--- config.mk ---
export PLATFORM = asap7
export DESIGN_NAME = demux_1x4
export DESIGN_NICKNAME = d
export VERILOG_FILES = /design/src/rtl/demux_1x4.sv
export SDC_FILE = /design/constraint.sdc
export NUM_CORES = 1
export LEC_CHECK = 0
export ABC_AREA = 1
export ABC_CLOCK_PERIOD_IN_PS = 120
export BUFFER_PORTS_ARGS = -buffer_cell BUFx4_ASAP7_75t_R
export CORE_AREA = 0.5 0.5 4.6 4.8
export CORNER = BC
export DETAILED_ROUTE_END_ITERATION = 8
export DIE_AREA = 0 0 5.1 5.3
export GPL_TIMING_DRIVEN = 0
export PLACE_DENSITY = 0.43
export SYNTH_ARGS = -nofsm -noshare
export SYNTH_HDL_FRONTEND = slang
export SYNTH_SLANG_ARGS = --single-unit
--- constraint.sdc ---
# times in ps, capacitances in fF
create_clock -name clk -period 120 [get_ports clk]
set_clock_uncertainty 20 [all_clocks]
set_input_delay 6 -clock clk [delete_from_list [all_inputs] [get_ports clk]]
set_output_delay 6 -clock clk [all_outputs]
set_load 2 [all_outputs]
--- src/rtl/demux_1x4.sv ---
`default_nettype none
// ---------------------------------------------------------------------------
// demux_1x4 : 1-to-4 registered demultiplexer with valid strobe; non-selected
//             outputs carry {WIDTH{IDLE_VAL}}. DEMUX_1X4_COMB_EN = zero-latency.
// Revision   : 1.0
// ---------------------------------------------------------------------------
module demux_1x4 #(
    parameter int WIDTH    = 1,
    parameter bit IDLE_VAL = 1'b0
) (
    input  logic             clk,
    input  logic             rst,
    input  logic             en,
    input  logic [WIDTH-1:0] f,
    input  logic [1:0]       sel,
    output logic [WIDTH-1:0] a,
    output logic [WIDTH-1:0] b,
    output logic [WIDTH-1:0] c,
    output logic [WIDTH-1:0] d,
    output logic             vld
);

    localparam logic [WIDTH-1:0] IDLE_FILL = {WIDTH{IDLE_VAL}};

    logic [3:0][WIDTH-1:0] route_w;

    always_comb begin
        route_w = {4{IDLE_FILL}};
        if (en) begin
            route_w[sel] = f;
        end
    end

`ifdef DEMUX_1X4_COMB_EN
    logic w_unused;
    assign w_unused = clk ^ rst;

    assign a   = route_w[0];
    assign b   = route_w[1];
    assign c   = route_w[2];
    assign d   = route_w[3];
    assign vld = en;
`else
    logic [3:0][WIDTH-1:0] data_q, data_d;
    logic                  vld_q,  vld_d;

    // A disabled cycle holds the channels but drops the strobe.
    always_comb begin
        data_d = data_q;
        vld_d  = 1'b0;
        if (en) begin
            data_d = route_w;
            vld_d  = 1'b1;
        end
    end

    always_ff @(posedge clk) begin
        if (rst) begin
            data_q <= {4{IDLE_FILL}};
            vld_q  <= 1'b0;
        end else begin
            data_q <= data_d;
            vld_q  <= vld_d;
        end
    end

    assign a   = data_q[0];
    assign b   = data_q[1];
    assign c   = data_q[2];
    assign d   = data_q[3];
    assign vld = vld_q;
`endif

endmodule
`default_nettype wire

==> metrics, run 1 <==
PortBufs 9; Worst EP required roughly 94 ps; gp weighted congestion 0.472; max cap viols 0; nature of the critical path endpoint output port; register area share after synthesis 0.412; status completed; share of cells above drive strength 1 0.583; Area Growth Syn to Fin 94.6%; Post-route DRC 0; grt M3 use 0.0685; Cells after Synth 30; Fin. Hold Viols 0; Max Fclk 8550 MHz; Core Footprint 16.4 um^2; critical path type flop to output port; final wirelength 62 um; flops & latches, synth 5; clk root buf BUFx2; FF/Latch Area 1.46 um^2; initial core utilization 0.216; NumNets Final 67; routed length per instance 0.689 um; Die Width 5.10 um; cts bufs inserted 3; worst hold start f; startpoint type of the worst setup path flop; area of the multi-input gates 1.66 um^2; Post-Syn Area roughly 3.5 um^2; Final HPWL DP between 40 and 50 um; Antenna Cells 0; most used routing layer M3; largest net degree at the start of global routing 7; Final ANT Viol Nets 0; arrival time worst endpoint between 90 and 100 ps; fin. max-slew vios 0; DR iter-0 viols 0; Peak VDD IR 0.00486 V; setup slack, reg-to-reg about 7.1 ps; FF-to-FF End c; Worst-Skew Late Latency 26 ps; commonest non-fill, non-tap cells in the layout BUFx2 (20), BUFx4 (9), NAND2x1 (8); HP Class primary input to flop; Tmin final between 100 and 150 ps; Max H-tree Level 1; GRT Total Usage 0.0366; Post-CTS Resized 0; commonest non-fill, non-tap cell in the layout BUFx2; fin util 0.420; TritonRoute pass-1 iters 1; Die H about 5.3 um; final setup fails 0; CP Max Fanout 2; vias per cell ~3.4; CTS clk-pin slew, worst paths ~9.1 ps; GR Overflow Total 0; Fill cells about 110; CTS tree built; M4 Usage GRT 0.0106; Hold EP a; hold depth 6; Synthesized Nets 36; vias in the first global route 346; library cells used by synthesis 9; worst rel slew slack 0.927; FP Rows 15; pwr/cell area 24400 nW/um^2; syn avg cell area approximately 0.12 um^2; Lkg Pwr around 4.2 nW; Vias 302; RSZ-0062 raised after global routing no; Slew @ Worst Pin about 23 ps; total die area 27.0 um^2; clk buf depth 2; IO Pins 11; Synth Warn # 1; fin crit share 0.975; first-pass GRT wire length between 100 and 150 um; Fin Setup TNS 0 ps; M2 Use GR 0.0646; CTS Sinks 5; Critical R2R Launch c; R2R cell count 5
[kinds of logic after synthesis]
| group | after synthesis | share of synthesized area |
|---|---|---|
| compound gates | 4 | 0.132 |
| buf+inv | 8 | 0.119 |
| flops | 5 | 0.412 |
| simple gates | 13 | 0.337 |
[final cells by class]
| cell class | count | share of cell area |
|---|---|---|
| plain buffers | 1 | 0.0106 |
| clock buffers | 4 | 0.0423 |
| inverters | 7 | 0.0507 |
| multi-input cells | 17 | 0.241 |
| flip-flops and latches | 5 | 0.211 |
| well taps | 30 | 0.127 |
| repair buffers | 26 | 0.317 |
[worst max-delay path: stages (launching register included)]
cell,delay [ps]
DFFHQNx1,35
INVx1,9
BUFx4,20
[worst max-delay path by stage]
stage                     from  to  slack [ps]  depth (start not counted)
after floorplan              c   c          23                          3
after global placement      en   a          27                          5
after detailed placement    en   a          27                          5
after CTS                    a   a           2                          2
after global routing         b   b         0.5                          2
final                        d   d           3                          2
[timing repair]
item,in CTS,in global routing
setup endpoints to repair,0,2
hold buffers,15,0
endpoints found under the hold margin,5,0
setup buffers,0,2
[stage by stage]
step	hold WS (ps)	power (W)	area, um^2	worst slack (ps)	instances
3_5_place_dp	0.717	0.0000915	5.34	26.6	69
5_1_grt	7.80	0.000174	6.90	0.511	90
3_3_place_gp	0.264	0.0000912	5.34	26.7	69
6_report	5.40	0.000169	6.90	2.99	90
4_1_cts	4.99	0.000168	6.72	2.29	88
2_1_floorplan	-12.1	0.0000811	3.54	23.2	30
[cells in the mapped netlist]
cell,n,area (um^2)
INVx4,1,0.0875
AOI21x1,4,0.467
NOR2x2,1,0.146
AND2x2,2,0.175
NOR2x1,2,0.175
DFFHQNx1,5,1.46
NAND2x1,8,0.700
BUFx2,1,0.0729
INVx1,6,0.262
[routing by layer]
metal,share of wire,routed length [um]
M3,0.53,33
M6,0,0
M4,0.065,4
M2,0.31,19
M5,0.065,4
M7,0,0
[flip-flops by register name (all words and copies together), names as in the netlist]
register,cells
c,1
d,1
a,1
b,1
vld,1
[where the power goes]
part / total (W) / leakage, nW / internal (W) / switching, W
registers: 0.0000659 / 0.817 / 0.0000654 / 0.000000500
logic: 0.0000330 / 3.17 / 0.0000184 / 0.0000146
clock network: 0.0000697 / 0.174 / 0.0000437 / 0.0000260
No activity file was read; power rests on OpenSTA's default activity.
==> run 2: changes to the inputs <==
--- a/config.mk
+++ b/config.mk
@@ -14,6 +14,7 @@
 export DIE_AREA = 0 0 5.1 5.3
 export GPL_TIMING_DRIVEN = 0
 export PLACE_DENSITY = 0.43
+export REMOVE_ABC_BUFFERS = 1
 export SYNTH_ARGS = -nofsm -noshare
 export SYNTH_HDL_FRONTEND = slang
 export SYNTH_SLANG_ARGS = --single-unit
==> metrics, run 2 (same netlist as run 1, synthesis figures left out) <==
Fin. Hold Viols 0 (unchanged); NumNets Final 67 (unchanged); cell internal pwr 0.000128 W (+0.54%); Area Growth Syn to Fin 95.5%; CTS clk-pin slew, worst paths 9 ps (about the same); Critical R2R Launch a; PortBufs 10 (+1); gp weighted congestion 0.472 (unchanged); TritonRoute pass-1 iters 1 (unchanged); Clk pwr share 0.413 (about the same); Post-route DRC 0 (unchanged); FP Rows 15 (unchanged); Critical-path top delay cell DFFHQNx1; max cap viols 0 (unchanged); Switching Fraction 0.244 (-0.000371); arrival time worst endpoint 91 ps (about the same); setup slack, reg-to-reg 8 ps (about the same); initial core utilization 0.216 (unchanged); Sequential Power Share 0.389 (-0.002); Final ANT Viol Nets 0 (unchanged); IO Pins 11 (unchanged); RSZ-0062 raised after global routing no; Die H 5.30 um (unchanged); CTS tree built; final setup fails 0 (unchanged); Vias 307 (+1.7%); cell chain of the critical path INVx1 > BUFx4; Bufs and invs on worst path 2 (unchanged); Post-CTS Resized 0 (unchanged); fin crit share 0.975 (about the same); cts bufs inserted 3 (unchanged); CTS Sinks 5 (unchanged); share of cells above drive strength 1 0.583 (unchanged); total die area 27.0 um^2 (unchanged); commonest non-fill, non-tap cell in the layout BUFx2; Antenna Cells 0 (unchanged); Final HPWL DP 43 um (-1.8%); Max stage delay on crit path 35 ps (about the same); worst rel slew slack 0.928 (about the same); routed length per instance 0.611 um (-11%); Hold EP vld; delay-heaviest family, CP flip-flops; worst hold start rst; vias per cell 3.41 (+1.7%); DR iter-0 viols 0 (unchanged); clk root buf BUFx2; Max Fclk 8550 MHz (about the same); HP Class primary input to flop; Worst EP required 94 ps (about the same); fin. max-slew vios 0 (unchanged); R2R cell count 5 (unchanged); Core Footprint 16.4 um^2 (unchanged); Die Width 5.10 um (unchanged); GR Overflow Total 0 (unchanged); nature of the critical path endpoint output port; CP Max Fanout 2 (unchanged); pwr/cell area 24500 nW/um^2 (about the same); first-pass GRT wire length 104 um (-10%); placed cell area 5.37 um^2 (+0.55%); Fin Setup TNS 0 ps (unchanged); Tmin final 117 ps (-0.0290 ps); Peak VDD IR 0.00399 V (-18%); Worst-Skew Late Latency 26 ps (about the same); FF-to-FF End a; Lkg Pwr 4.15 nW (-0.34%); status completed; Switch Pwr 0.0000412 W (+0.33%); Max H-tree Level 1 (unchanged); Final Instance Area 6.93 um^2 (+0.42%); fin util 0.422 (+0.00178); clk buf depth 2 (unchanged); commonest non-fill, non-tap cells in the layout BUFx2 (19), BUFx4 (10), NAND2x1 (8); vias in the first global route 321 (-7.2%); largest net degree at the start of global routing 7 (unchanged); GRT Total Usage 0.0346 (-0.00206); startpoint type of the worst setup path flop; critical path type flop to output port; final wirelength 55 um (-11%); hold depth 4 (-2); Tot Pwr 0.000169 W (+0.49%); Slew @ Worst Pin 23.1 ps (-0.284 ps); Comb pwr share 0.198 (+0.002)
==> run 2: worst reg2reg max path, stage by stage, from the launching register on <==
cell	delay [ps]
DFFHQNx1	33
INVx1	9
BUFx3	13
NAND2x1	7
AOI21x1	8
BUFx2	14
==> run 2: layer usage <==
layer  GRT usage  up-vias  wire length, um
M6             0        0                0
M4       0.00885        6                4
M3        0.0600       13               25
M2        0.0615      143               19
M7             0        -                0
M5        0.0416        0                5
M1             -      145                -
==> run 2: repair_timing <==
action | 4_1_cts | 5_1_grt
setup buffers | 0 | 2
hold endpoints to repair | 5 | 0
hold buffers | 15 | 0
endpoints found under the setup margin | 0 | 2
==> run 2: worst max-delay path by stage <==
stage / endpoint / slack [ps] / from / depth (start not counted)
after CTS: a / 2 / a / 2
after global placement: a / 26 / en / 5
after detailed placement: a / 26 / en / 5
final: b / 3 / b / 2
after floorplan: a / 23 / a / 3
after global routing: c / 0.4 / c / 2
==> run 2: final cells by class <==
type                    instances  area (um^2)
fillers                        96         9.48
repair buffers                 27         2.29
multi-input cells              17         1.66
flip-flops and latches          5         1.46
well taps                      30        0.875
inverters                       7        0.350
clock buffers                   4        0.292
==> run 2: per-stage QoR <==
stage	hold slack, ps	std cells	setup slack, ps
floorplan	-19.3	29	22.6
global placement	1.64	69	26.3
detailed placement	1.88	69	26.5
CTS	1.86	88	1.69
global route	1.89	90	0.374
finish	1.87	90	3.02
==> run 2: power by group through the flow <==
| stage | combinational (W) | sequential [W] | clock (W) |
|---|---|---|---|
| 2_1_floorplan | 0.0000117 | 0.0000674 | 0 |
| 3_3_place_gp | 0.0000243 | 0.0000674 | 0 |
| 3_5_place_dp | 0.0000244 | 0.0000674 | 0 |
| 4_1_cts | 0.0000329 | 0.0000658 | 0.0000711 |
| 5_1_grt | 0.0000350 | 0.0000658 | 0.0000739 |
| 6_report | 0.0000335 | 0.0000658 | 0.0000700 |
==> run 3: changes to the inputs <==
--- a/config.mk
+++ b/config.mk
@@ -13,7 +13,6 @@
 export DETAILED_ROUTE_END_ITERATION = 8
 export DIE_AREA = 0 0 5.1 5.3
 export GPL_TIMING_DRIVEN = 0
-export PLACE_DENSITY = 0.43
 export REMOVE_ABC_BUFFERS = 1
 export SYNTH_ARGS = -nofsm -noshare
 export SYNTH_HDL_FRONTEND = slang
==> constraint.sdc (replaced) <==
# times in ps, capacitances in fF
create_clock -name clk -period 120 [get_ports clk]
set_clock_uncertainty 20 [all_clocks]
set_input_delay 18 -clock clk [delete_from_list [all_inputs] [get_ports clk]]
set_output_delay 18 -clock clk [all_outputs]
set_load 2 [all_outputs]
==> metrics, run 3 (same netlist as run 1, synthesis figures left out) <==
status finished with violations; failing checks setup timing; clk buf depth 2 (unchanged); TritonRoute pass-1 iters 1 (unchanged); CP Max Fanout 2 (unchanged); PortBufs 10 (unchanged); Post-route DRC 0 (unchanged); cell chain of the critical path INVx1 > BUFx4f; first-pass GRT wire length 92 um (-12%); Critical-path top delay cell DFFHQNx1; share of cells above drive strength 1 0.537 (-0.0463); FF/Latch Area 1.46 um^2 (unchanged); pwr/cell area 25100 nW/um^2 (+2.8%); Sequential Power Share 0.396 (+0.007); Lkg Pwr 4.11 nW (-0.84%); Slew @ Worst Pin 22.4 ps (-0.737 ps); Placed Cells 69 (unchanged); Max stage delay on crit path 35 ps (about the same); placed cell area 5.37 um^2 (unchanged); fin crit share 1.03 (+0.0577); routed length per instance 0.631 um (+3.2%); total die area 27.0 um^2 (unchanged); Fill cells 94 (-2.1%); Die Width 5.10 um (unchanged); Worst EP required 82 ps (-12 ps); Worst-Skew Late Latency 26 ps (about the same); vias per cell 3.32 (-2.6%); startpoint type of the worst setup path flop; Fin. Hold Viols 0 (unchanged); Clk pwr share 0.422 (+0.009); Final ANT Viol Nets 0 (unchanged); fin. max-slew vios 0 (unchanged); HP Class primary input to flop; area of the multi-input gates 1.66 um^2 (unchanged); Hold EP b; Final Instance Area 6.62 um^2 (-4.4%); worst hold start sel[1]; fin util 0.404 (-0.0187); final worst slack -3.90 ps (-6.93 ps); RSZ-0062 raised after global routing yes; Switching Fraction 0.246 (+0.00292); final wirelength 53 um (-3.6%); hold depth 4 (unchanged); commonest non-fill, non-tap cells in the layout BUFx2 (9), NAND2x1 (8), INVx1 (6), BUFx3 (6); Die H 5.30 um (unchanged); Comb pwr share 0.182 (-0.016); Antenna Cells 0 (unchanged); commonest non-fill, non-tap cell in the layout BUFx2; Core Footprint 16.4 um^2 (unchanged); Final HPWL DP 41.2 um (-4.2%); Max Fclk 8070 MHz (-5.6%); gp weighted congestion 0.476 (+0.78%); nature of the critical path endpoint output port; CTS clk-pin slew, worst paths 9 ps (about the same); cell internal pwr 0.000125 W (-2.1%); CTS tree built; worst rel slew slack 0.930 (+0.00230); Switch Pwr 0.0000410 W (-0.57%); DR iter-0 viols 0 (unchanged); Tmin final 124 ps (+6.93 ps); IO Pins 11 (unchanged); Area Growth Syn to Fin 86.8%; max cap viols 0 (unchanged); vias in the first global route 276 (-14%); GRT Total Usage 0.0328 (-0.00175); FF-to-FF End a; Fin Setup TNS -14.9 ps (-14.9 ps); largest net degree at the start of global routing 7 (unchanged); final setup fails 5 (+5); Max H-tree Level 1 (unchanged); critical path type flop to output port; setup slack, reg-to-reg 6 ps (-2 ps); final std cells w/o fill 84 (-6.7%); Vias 279 (-9.1%); GR Overflow Total 0 (unchanged); cts bufs inserted 3 (unchanged); arrival time worst endpoint 86 ps (-5 ps); Tot Pwr 0.000166 W (-1.7%); clk root buf BUFx2; R2R cell count 5 (unchanged); CTS Sinks 5 (unchanged); Peak VDD IR 0.00402 V (+0.93%); initial core utilization 0.216 (unchanged); FP Rows 15 (unchanged); NumNets Final 61 (-9.0%); Critical R2R Launch a
-- run 3: cell count changes in the layout (fill, tap and decap cells not counted) --
cell    delta
BUFx2     -10
BUFx4      -5
BUFx4f     +5
BUFx3      +4
-- run 3: what timing repair did --
item,4_1_cts,5_1_grt
hold endpoints to repair,5,0
setup endpoints to repair,5,5
setup buffers,4,2
cloned,0,0
hold buffers,5,0
resized for setup,5,0
pin swaps,0,0
-- run 3: per-layer routing --
layer  track usage  vias to the layer above  wire [um]
M5          0.0250                        0          3
M7               0                        -          0
M3          0.0502                       15         24
M6               0                        0          0
M4          0.0425                        5          7
M2          0.0503                      126         19
M1               -                      133          -
-- run 3: worst max-delay path, delay by kind of cell (launching register included) --
kind	cells	cell delay, ps
buffers and inverters	2	24
DFF	1	35
-- run 3: how the worst max path moves through the flow --
| stage | slack, ps | from | end | cells after the start |
|---|---|---|---|---|
| finish | -4 | a | a | 2 |
| global route | -7 | c | c | 2 |
| CTS | -5 | a | a | 2 |
| detailed placement | 14 | en | a | 5 |
| global placement | 14 | en | a | 5 |
| floorplan | 23 | a | a | 3 |
-- run 3: metrics by stage --
stage                     setup slack [ps]  hold WS [ps]
final                                -3.90         0.249
after global placement                14.3          13.8
after global routing                 -7.15         0.815
after detailed placement              14.2          13.7
after floorplan                       22.6         -7.27
after CTS                            -4.93         0.359
-- run 3: power by group through the flow --
stage | sequential [W] | clock (W) | combinational, W
after CTS | 0.0000658 | 0.0000719 | 0.0000296
after detailed placement | 0.0000674 | 0 | 0.0000244
final | 0.0000658 | 0.0000703 | 0.0000303
after global routing | 0.0000658 | 0.0000743 | 0.0000315
after global placement | 0.0000674 | 0 | 0.0000243
after floorplan | 0.0000674 | 0 | 0.0000117
-- run 3: layout make-up --
class | count | area share
Inverter | 7 | 0.0529
Multi-Input combinational cell | 17 | 0.251
Clock buffer | 4 | 0.0441
Timing Repair Buffer | 21 | 0.300
Tap cell | 30 | 0.132
Sequential cell | 5 | 0.220
